<file path="config.mk">
export PLATFORM = asap7
export DESIGN_NAME = vending_machine_meal
export DESIGN_NICKNAME = d
export VERILOG_FILES = /design/src/rtl/vending_pkg.sv /design/src/rtl/vending_price_check.sv /design/src/rtl/vending_machine_meal.sv
export SDC_FILE = /design/constraint.sdc
export NUM_CORES = 1
export LEC_CHECK = 0
export BUFFER_PORTS_ARGS = -buffer_cell BUFx2_ASAP7_75t_R
export CORE_MARGIN = 1
export CORE_UTILIZATION = 23
export CORNER = TC
export CTS_BUF_LIST = BUFx8_ASAP7_75t_R BUFx16f_ASAP7_75t_R
export DETAILED_ROUTE_END_ITERATION = 7
export PLACE_DENSITY = 0.48
export SLEW_MARGIN = 10
export SYNTH_ARGS = -nofsm -noshare
export SYNTH_HDL_FRONTEND = slang
export SYNTH_HIERARCHICAL = 1
export SYNTH_MINIMUM_KEEP_SIZE = 0
export SYNTH_SLANG_ARGS = --single-unit
export TNS_END_PERCENT = 100
</file>
<file path="constraint.sdc">
# times in ps, capacitances in fF
create_clock -name clk -period 410 [get_ports clk]
set_input_delay 82 -clock clk [delete_from_list [all_inputs] [get_ports clk]]
set_output_delay 82 -clock clk [all_outputs]
set_load 5 [all_outputs]
</file>
<file path="src/rtl/vending_pkg.sv">
// Shared types and defaults for the meal vending controller.
package vending_pkg;

    // Default bus width for cash, price, item and change.
    localparam int DATA_W_DEF    = 8;
    // Default code presented on dispensed_item after a successful vend.
    localparam int ITEM_CODE_DEF = 1;

    // Transaction FSM states.
    typedef enum logic [2:0] {
        IDLE   = 3'd0,
        EVAL   = 3'd1,
        VEND   = 3'd2,
        REFUND = 3'd3,
        DONE   = 3'd4
    } state_t;

    // Why a transaction ended in a refund.
    // This value is only meaningful when the price check reports not ok.
    typedef enum logic [1:0] {
        RSN_CANCEL   = 2'd0,
        RSN_NO_FUNDS = 2'd1,
        RSN_NO_STOCK = 2'd2
    } refund_reason_t;

endpackage

</file>
<file path="src/rtl/vending_price_check.sv">
// Combinational affordability check: decides vend vs refund and computes change.
module vending_price_check
    import vending_pkg::*;
#(
    parameter int DATA_W = DATA_W_DEF
) (
    input  logic [DATA_W-1:0] cash,
    input  logic [DATA_W-1:0] price,
    input  logic              avail,
    output logic              ok,
    output logic [DATA_W-1:0] change,
    output logic [1:0]        reason
);

    refund_reason_t reason_t_val;

    // Stock is checked before funds, so an out-of-stock item is reported as such
    // even when the credit is also short. Change is zero whenever the vend is refused,
    // which keeps the subtraction from ever wrapping.
    always_comb begin
        ok           = 1'b0;
        change       = '0;
        reason_t_val = RSN_CANCEL;
        if (!avail) begin
            reason_t_val = RSN_NO_STOCK;
        end else if (cash < price) begin
            reason_t_val = RSN_NO_FUNDS;
        end else begin
            ok     = 1'b1;
            change = cash - price;
        end
    end

    assign reason = reason_t_val;

endmodule

</file>
<file path="src/rtl/vending_machine_meal.sv">
// Single-item meal vending controller: evaluates credit against price and stock,
// then either vends with change or refunds the credit. The result sticks until reset.
//
// Request semantics: select_item and cancel are levels sampled on every rising edge
// while in IDLE. The first edge that sees either one accepts the request (cancel wins
// if both are high) and captures insert_cash/item_price/item_available; nothing is
// sampled again until reset, so a held level never retriggers and later input changes
// cannot disturb the transaction in flight.
module vending_machine_meal
    import vending_pkg::*;
#(
    parameter int                DATA_W    = DATA_W_DEF,
    parameter logic [DATA_W-1:0] ITEM_CODE = DATA_W'(ITEM_CODE_DEF)
) (
    input  logic              clk,
    input  logic              reset,
    input  logic [DATA_W-1:0] insert_cash,
    input  logic [DATA_W-1:0] item_price,
    input  logic              item_available,
    input  logic              select_item,
    input  logic              cancel,
    output logic [DATA_W-1:0] dispensed_item,
    output logic [DATA_W-1:0] dispensed_change,
    output logic              error,
    output logic [2:0]        dbg_state,
    output logic [1:0]        dbg_reason
);

    state_t            state;
    logic [DATA_W-1:0] cash_q;
    logic [DATA_W-1:0] price_q;
    logic              avail_q;
    logic              refund_err_q;
    refund_reason_t    reason_q;

    logic              chk_ok;
    logic [DATA_W-1:0] chk_change;
    logic [1:0]        chk_reason;

    // The check always looks at the captured values, never the live inputs.
    vending_price_check #(
        .DATA_W (DATA_W)
    ) u_price_check (
        .cash   (cash_q),
        .price  (price_q),
        .avail  (avail_q),
        .ok     (chk_ok),
        .change (chk_change),
        .reason (chk_reason)
    );

    // Transaction FSM with capture registers and registered outputs.
    always_ff @(posedge clk or posedge reset) begin
        if (reset) begin
            state            <= IDLE;
            cash_q           <= '0;
            price_q          <= '0;
            avail_q          <= 1'b0;
            refund_err_q     <= 1'b0;
            reason_q         <= RSN_CANCEL;
            dispensed_item   <= '0;
            dispensed_change <= '0;
            error            <= 1'b0;
        end else begin
            case (state)
                IDLE: begin
                    if (cancel) begin
                        cash_q       <= insert_cash;
                        refund_err_q <= 1'b0;
                        reason_q     <= RSN_CANCEL;
                        state        <= REFUND;
                    end else if (select_item) begin
                        cash_q  <= insert_cash;
                        price_q <= item_price;
                        avail_q <= item_available;
                        state   <= EVAL;
                    end
                end
                EVAL: begin
                    if (chk_ok) begin
                        state <= VEND;
                    end else begin
                        refund_err_q <= 1'b1;
                        reason_q     <= refund_reason_t'(chk_reason);
                        state        <= REFUND;
                    end
                end
                VEND: begin
                    dispensed_item   <= ITEM_CODE;
                    dispensed_change <= chk_change;
                    error            <= 1'b0;
                    state            <= DONE;
                end
                REFUND: begin
                    dispensed_item   <= '0;
                    dispensed_change <= cash_q;
                    error            <= refund_err_q;
                    state            <= DONE;
                end
                DONE: begin
                    state <= DONE;
                end
                default: begin
                    state <= IDLE;
                end
            endcase
        end
    end

    assign dbg_state  = state;
    assign dbg_reason = reason_q;

endmodule

</file>
Word-level counts from Yosys, hierarchy flattened:

Index checks and enable logic that the tools add are counted.

* add/sub/neg operators: 1
* order comparisons: 1
* equality and inequality tests: 7
* muxes and demuxes: 21
* bitwise logic cells: 1
* reductions and logical operators: 8

Operators by type and width (number)
* $mux W8: 4
* $pmux W8 S2: 2
* $pmux W3 S3: 1
* $lt A8 B8 Y1: 1
* $sub A8 B8 Y8: 1
* $eq A3 B2 Y1 const B: 2
* $mux W1: 6
* $mux W2: 3
* $mux W3: 2
* $reduce_and A3 Y1: 2
* $reduce_bool A2 Y1: 3
* $ne A2 B2 Y1 const B: 2
* $pmux W1 S2: 2
* $pmux W2 S2: 1
* $eq A3 B1 Y1 const B: 1
* $eq A3 B3 Y1 const B: 1
* $logic_not A3 Y1: 1
* $ne A3 B3 Y1 const B: 1
* $reduce_or A3 Y1: 1
* $reduce_and A2 Y1: 1
* $not A1 Y1: 1

* register bits after elaboration: 40
* input port bits: 21
* output and inout bits: 22
* logic and storage cells: 48

Logic depth before layout (Yosys ltp):

Gate-level depths: netlist of run 1.

* word-level depth: 5
* depth in mapped cells: 12
* mapped depth without buffers: 11

By module:

Netlist of run 1, hierarchy kept.

Modules (own cells, without submodules)
* vending_machine_meal: instances 1, cells an instance 170, area an instance 24.494 µm², seq. area each 12.510 µm²
* vending_price_check: instances 1, cells an instance 76, area an instance 8.486 µm², seq. area each 0.000 µm²

Worst setup path before layout of run 1:

Ideal clock, no wire load.

* path kind: register to register
* from: register cash_q[0]
* to: register dispensed_change[6]
* setup time: 25.6 ps
* data arrival time: 335.1 ps
* required time: 384.4 ps
* slack: 49.3 ps
* stages on the path, launching flop included: 13
* path buffers: 1
* clock period less this slack: 360.7 ps
* path through: DFFASRHQNx1 INVx1 INVx1 AND2x2 FAx1 MAJx2 OA211x2 OA31x2 BUFx6f AND3x4 NAND2x1 OA211x2 AOI21x1

* cells in the longest elaborated chain, start to end: 4
* elaborated cells between the ends (all ways): 5
* those cells by class: 1 x add/sub; 1 x order compare; 3 x mux

RTL lines
* start, declared: line vending_machine_meal.sv:30 `logic [DATA_W-1:0] cash_q;`
* start signal, assigned: line vending_machine_meal.sv:68 `cash_q <= insert_cash;`
* start signal, assigned: line vending_machine_meal.sv:73 `cash_q <= insert_cash;`
* $sub A8 B8 Y8 / $lt A8 B8 Y1 (equally long branches): line vending_price_check.sv:30, vending_price_check.sv:26
* $mux W8 *: line vending_price_check.sv:26 `end else if (cash < price) begin`
* $mux W8 *: line vending_price_check.sv:24 `if (!avail) begin`
* via chk_change[6]: line vending_machine_meal.sv:37 `logic [DATA_W-1:0] chk_change;`
* $pmux W8 S2 *: line vending_machine_meal.sv:65 `case (state)`
* end signal, assigned: line vending_machine_meal.sv:90 `dispensed_change <= chk_change;`
* end signal, assigned: line vending_machine_meal.sv:96 `dispensed_change <= cash_q;`
* end, declared: line vending_machine_meal.sv:23 `output logic [DATA_W-1:0] dispensed_change,`

The timed path passes the listed nets; every way through them passes the cells marked *.
A chain may end at the register's enable or synchronous reset.

Worst setup path after layout of run 1:

Same ends and word-level chain as after synthesis.

==> impl_metrics.env, run 1 <==
export IMPL_status="finished, final reports clean"
export IMPL_power_density_nw_per_um2=5960
export IMPL_fill_cells=711
export IMPL_rows=44
export IMPL_netlist_area_leader_share=0.379
export IMPL_cts_tree="done"
export IMPL_grt_overflow_total=0
export IMPL_clock_latency_ps=47
export IMPL_vias_per_cell=5.27
export IMPL_required_ps=438
export IMPL_antenna_cells=0
export IMPL_yosys_register_bits=33
export IMPL_worst_path_max_delay_cell="DFFASRHQNx1"
export IMPL_wirelength_um=590
export IMPL_dieArea_um2=195
export IMPL_clkTransAtPathRegs_ps=14
export IMPL_crit_fanout=12
export IMPL_cts_inserted_buffers=5
export IMPL_cp_num_buf_inv=2
export IMPL_clockRootBuffer="BUFx8"
export IMPL_dr_pass1_iters=3
export IMPL_m3_length_um=256
export IMPL_tightestPinTransition_ps=177
export IMPL_synth_largest_area_cell="DFFASRHQNx1"
export IMPL_synth_flop_cell="DFFASRHQNx1"
export IMPL_dp_hpwl_um=478
export IMPL_drt_iter0_drc=38
export IMPL_period_minus_slack_ps=376
export IMPL_m4WireLength_um=29
export IMPL_setup_tns_final_ps=0
export IMPL_postCtsSetupBuffers=0
export IMPL_track_usage=0.0391
export IMPL_htreeDepth=2
export IMPL_skew_ps=2.26
export IMPL_fin_area_um2=39.1
export IMPL_hold_path_class="flip-flop to flip-flop"
export IMPL_multi_input_area_um2=16.1
export IMPL_antenna_left=0
export IMPL_post_cts_resized=0
export IMPL_coreArea_um2=142
export IMPL_gp_congestion=0.539
export IMPL_slowest_delay_ps=66
export IMPL_finalCritPeriodShare=0.916
export IMPL_seq_area_frac_synth=0.379
export IMPL_fmax_mhz=2660
export IMPL_wl_m2_um=272
export IMPL_finalSetupViolations=0
export IMPL_final_hold_viol_count=0
export IMPL_syn_instance_count=246
export IMPL_die_w_um=14.0
export IMPL_grt_max_degree=24
export IMPL_syn_to_final_growth_pct=18.6
export IMPL_vias=2114
export IMPL_hold_buffers=0
export IMPL_post_drt_wl_per_cell_um=1.47
export IMPL_worstSetupPathType="flip-flop to flip-flop"
export IMPL_drcViolationCount=0
export IMPL_ir_drop_v=0.00134
export IMPL_die_h_um=14.0
export IMPL_cts_buffer_depth=2
export IMPL_grt_pass1_vias=2077
export IMPL_fin_nets=334
export IMPL_post_dp_cell_area_um2=38.1
export IMPL_io_buffer_count=35
export IMPL_leakagePower_nw=28.1
export IMPL_max_slew_margin=0.446
export IMPL_start_util=0.233
export IMPL_syn_avg_cell_area_um2=0.134
export IMPL_slew_viol_final=0
export IMPL_async_reset_ff_frac=1.00
export IMPL_path_delay_family="compound AO/OA/AOI/OAI gates"
export IMPL_cts_sinks=33
export IMPL_synthTopCellsByArea="DFFASRHQNx1 (38%), NAND2x1 (7.7%), OA21x2 (7.1%)"
export IMPL_register_area_um2=12.5
export IMPL_io_pins=43
export IMPL_synth_cell_types=38
export IMPL_maxCapViolCount=0
export IMPL_start_kind="flip-flop"
export IMPL_rsz0062_at_grt="no"
export IMPL_worstPathArrival_ps=403
export IMPL_worstPathCellList="INVx1 > INVx1 > AND2x2 > FAx1 > MAJx2 > OA211x2 > OA31x2 > AND3x4 > NAND2x1 > OA211x2 > AOI21x1"
export IMPL_synth_warnings=33
export IMPL_grt_pass1_wl_um=966
export IMPL_drive_above_1_share=0.367
export IMPL_netlist_area_um2=33.0
export IMPL_end_kind="flip-flop"
## logic make-up (layout without fill, tap and decap cells)
family	Yosys count	after routing	synth area share
other	2	40	0.00265
AND/OR/NAND/NOR	64	64	0.184
AO/OA/AOI/OAI	63	63	0.230
flip-flops	33	33	0.379
XOR/XNOR	9	9	0.0447
buffers and inverters	68	97	0.129
adder cells (fa/ha/maj)	7	7	0.0301
## power breakdown
part	leakage, nW	internal (mW)	switching (mW)
Combinational	20.7	0.0282	0.0366
Clock	1.27	0.0427	0.0322
Sequential	6.19	0.0874	0.00576
## routing by layer
layer / part of all wire / track usage
M2: 0.46 / 0.0897
M3: 0.43 / 0.0705
M4: 0.049 / 0.0133
M5: 0.053 / 0.0183
M6: 0 / 0
M7: 0 / 0
## worst paths after layout
kind,startpoint,to,slack (ps),cells after the start
hold / removal,error$_DFFE_PP0P_,error$_DFFE_PP0P_,56,1
min in group asynchronous,reset,price_q[2]$_DFFE_PP0P_,68,2
setup reg to reg,cash_q[0]$_DFFE_PP0P_,dispensed_change[6]$_DFFE_PP0P_,34,11
max in group asynchronous,reset,error$_DFFE_PP0P_,251,3
hold reg to reg,error$_DFFE_PP0P_,error$_DFFE_PP0P_,56,1
setup / recovery,cash_q[0]$_DFFE_PP0P_,dispensed_change[6]$_DFFE_PP0P_,34,11
## synthesized netlist by cell type (6+ instances only)
cell	count
AND2x2	12
DFFASRHQNx1	33
OA21x2	23
OR3x1	6
BUFx6f	7
MAJx2	6
NAND2x1	29
AOI21x1	12
INVx1	48
BUFx2	10
OA211x2	10
XNOR2x2	6
## worst reg2reg max path: cells and delay by family, from the launching register on
kind / cells / stage delay (ps)
flops: 1 / 66
buf+inv: 2 / 29
simple gates: 3 / 68
compound gates: 4 / 127
fa+ha+maj: 2 / 67
## cell type report
type	count	share of cell area
sequential	33	0.320
clock inverter	3	0.00336
clock buffer	5	0.0224
tap	88	0.0656
tie	40	0.0447
timing repair buffer	39	0.0742
multi-input combinational	143	0.413
inverter	50	0.0570
## placed cells by master (no fill, tap or decap), types with 5 or more instances in the layout
| cell | count |
|---|---|
| AND2x2 | 12 |
| INVx1 | 51 |
| BUFx8 | 5 |
| XNOR2x2 | 6 |
| AOI21x1 | 12 |
| OA211x2 | 10 |
| BUFx2 | 35 |
| NAND2x1 | 29 |
| OR3x1 | 6 |
| DFFASRHQNx1 | 33 |
| TIELOx1 | 7 |
| MAJx2 | 6 |
| TIEHIx1 | 33 |
| OA21x2 | 23 |
| AO21x1 | 5 |
## sequential cells by signal, summed over array words and instances, names as in the netlist
signal            count
dispensed_item        1
avail_q               1
refund_err_q          1
dbg_reason            2
dispensed_change      8
dbg_state             3
error                 1
price_q               8
cash_q                8
## per-stage QoR
step,util,setup slack (ps),total power [mW],instances,hold WS [ps]
2_1_floorplan,-,49.3,0.148,284,54.8
3_3_place_gp,0.269,31.3,0.160,393,56.4
3_5_place_dp,0.269,28.3,0.160,393,56.7
4_1_cts,0.276,32.1,0.236,401,56.4
5_1_grt,0.276,22.0,0.244,401,55.4
6_report,0.276,34.5,0.233,401,56.1
Power figures use the tool's default switching activity.
==> run 2, diff against run 1 <==
- MAX_ROUTING_LAYER: unset -> M5
==> run 2 against run 1 <==
Hold slack improved by 0.77 ps. Utilization unchanged. Die area unchanged. Critical path type unchanged. Critical endpoint unchanged. Largest cell class unchanged.
==> impl_metrics.env, run 2 (same netlist as run 1, synthesis figures left out) <==
export IMPL_maxCapViolCount=0
export IMPL_fin_nets=334
export IMPL_required_ps=438
export IMPL_post_drt_wl_per_cell_um=1.49
export IMPL_grt_pass1_vias=2098
export IMPL_cp_num_buf_inv=2
export IMPL_skew_ps=2.02
export IMPL_top_regs="cash_q x8, dispensed_change x8, price_q x8"
export IMPL_swShare=0.321
export IMPL_placedCellCount=393
export IMPL_io_buffer_count=35
export IMPL_rsz0062_at_grt="no"
export IMPL_slowest_delay_ps=66
export IMPL_pwr_share_clk=0.322
export IMPL_rows=44
export IMPL_dr_pass1_iters=4
export IMPL_final_cell_mix="INVx1 (51), BUFx2 (35), DFFASRHQNx1 (33), TIEHIx1 (33), NAND2x1 (29)"
export IMPL_vias=2140
export IMPL_cts_tree="done"
export IMPL_p_int_uw=158
export IMPL_end_kind="flip-flop"
export IMPL_vias_per_cell=5.34
export IMPL_start_kind="flip-flop"
export IMPL_wirelength_um=597
export IMPL_finalCritPeriodShare=0.911
export IMPL_fin_util=0.276
export IMPL_grt_pass1_wl_um=998
export IMPL_gp_congestion=0.569
export IMPL_fmax_mhz=2680
export IMPL_hold_buffers=0
export IMPL_grt_max_degree=24
export IMPL_worstSetupPathType="flip-flop to flip-flop"
export IMPL_crit_fanout=12
export IMPL_dp_hpwl_um=483
export IMPL_register_area_um2=12.5
export IMPL_stdcell_count=401
export IMPL_power_net_switching_uw=75.0
export IMPL_layout_setup_ws_ps=36.4
export IMPL_clkTransAtPathRegs_ps=14
export IMPL_multi_input_area_um2=16.1
export IMPL_antenna_cells=0
export IMPL_ir_drop_v=0.00139
export IMPL_fill_cells=700
export IMPL_period_minus_slack_ps=374
export IMPL_drcViolationCount=0
export IMPL_dieArea_um2=195
export IMPL_postCtsSetupBuffers=0
export IMPL_drive_above_1_share=0.367
export IMPL_comb_power_share=0.278
export IMPL_rrSetupSlack_ps=36
export IMPL_slew_viol_final=0
export IMPL_final_common_cell="INVx1"
export IMPL_cts_sinks=33
export IMPL_post_cts_resized=0
export IMPL_tightestPinTransition_ps=174
export IMPL_max_slew_margin=0.458
export IMPL_worstPathArrival_ps=402
export IMPL_worstPathCellList="INVx1 > INVx1 > AND2x2 > FAx1 > MAJx2 > OA211x2 > OA31x2 > AND3x4 > NAND2x1 > OA211x2 > AOI21x1"
export IMPL_htreeDepth=2
export IMPL_power_density_nw_per_um2=5970
export IMPL_grt_overflow_total=0
export IMPL_clock_latency_ps=47
export IMPL_syn_to_final_growth_pct=18.6
export IMPL_worst_path_max_delay_cell="DFFASRHQNx1"
export IMPL_status="finished, final reports clean"
export IMPL_final_hold_viol_count=0
export IMPL_coreArea_um2=142
export IMPL_finalSetupViolations=0
export IMPL_die_w_um=14.0
export IMPL_start_util=0.233
export IMPL_setup_tns_final_ps=0
export IMPL_cts_inserted_buffers=5
export IMPL_fin_total_pwr_uw=233
export IMPL_dp_worst_setup_slack_ps=29.7
export IMPL_cts_buffer_depth=2
export IMPL_antenna_left=0
export IMPL_drt_iter0_drc=45
export IMPL_seq_power_share=0.399
export IMPL_path_delay_family="compound AO/OA/AOI/OAI gates"
export IMPL_die_h_um=14.0
export IMPL_hold_path_class="flip-flop to flip-flop"
export IMPL_clockRootBuffer="BUFx8"
export IMPL_leakagePower_nw=28.1
export IMPL_io_pins=43
export IMPL_track_usage=0.0526
[run 2: routing by layer]
metal,part of all wire,global-route usage,vias to the layer above,wire (um)
M1,-,-,867,-
M2,0.44,0.0951,1159,265
M3,0.44,0.0716,88,262
M4,0.069,0.0143,26,41
M5,0.047,0.0181,0,28
M6,0,-,0,0
M7,0,-,-,0
[run 2: cell type report]
type                       instances  area share
clock inverter                     3     0.00336
clock buffer                       5      0.0224
multi-input combinational        143       0.413
tie                               40      0.0447
tap                               88      0.0656
timing repair buffer              39      0.0742
inverter                          50      0.0570
sequential                        33       0.320
[run 2: final timing paths]
kind / to / startpoint / depth (start not counted)
worst min-delay path: error$_DFFE_PP0P_ / error$_DFFE_PP0P_ / 1
max in group asynchronous: dbg_state[0]$_DFFE_PP0P_ / reset / 3
worst max-delay path: dispensed_change[6]$_DFFE_PP0P_ / cash_q[0]$_DFFE_PP0P_ / 11
worst min register to register: error$_DFFE_PP0P_ / error$_DFFE_PP0P_ / 1
worst max register to register: dispensed_change[6]$_DFFE_PP0P_ / cash_q[0]$_DFFE_PP0P_ / 11
min in group asynchronous: price_q[2]$_DFFE_PP0P_ / reset / 2
[run 2: worst reg2reg max path, stage delays in order (launching register included)]
cell	delay [ps]
DFFASRHQNx1	66
INVx1	14
INVx1	14
AND2x2	26
FAx1	32
MAJx2	35
OA211x2	30
OA31x2	45
AND3x4	35
NAND2x1	8
OA211x2	39
AOI21x1	13
[run 2: power by group through the flow]
| stage | combinational, mW | clock (mW) | sequential, mW |
|---|---|---|---|
| finish | 0.0649 | 0.0752 | 0.0932 |
| global route | 0.0689 | 0.0812 | 0.0938 |
| CTS | 0.0655 | 0.0772 | 0.0933 |
| detailed placement | 0.0654 | 0 | 0.0950 |
| global placement | 0.0651 | 0 | 0.0951 |
| floorplan | 0.0542 | 0 | 0.0942 |
[run 2: metrics by stage]
step / instance area (um^2) / hold WS [ps]
finish: 39.1 / 56.9
global placement: 38.1 / 56.4
global route: 39.1 / 56.1
detailed placement: 38.1 / 57.2
floorplan: 34.6 / 54.8
CTS: 39.1 / 56.9
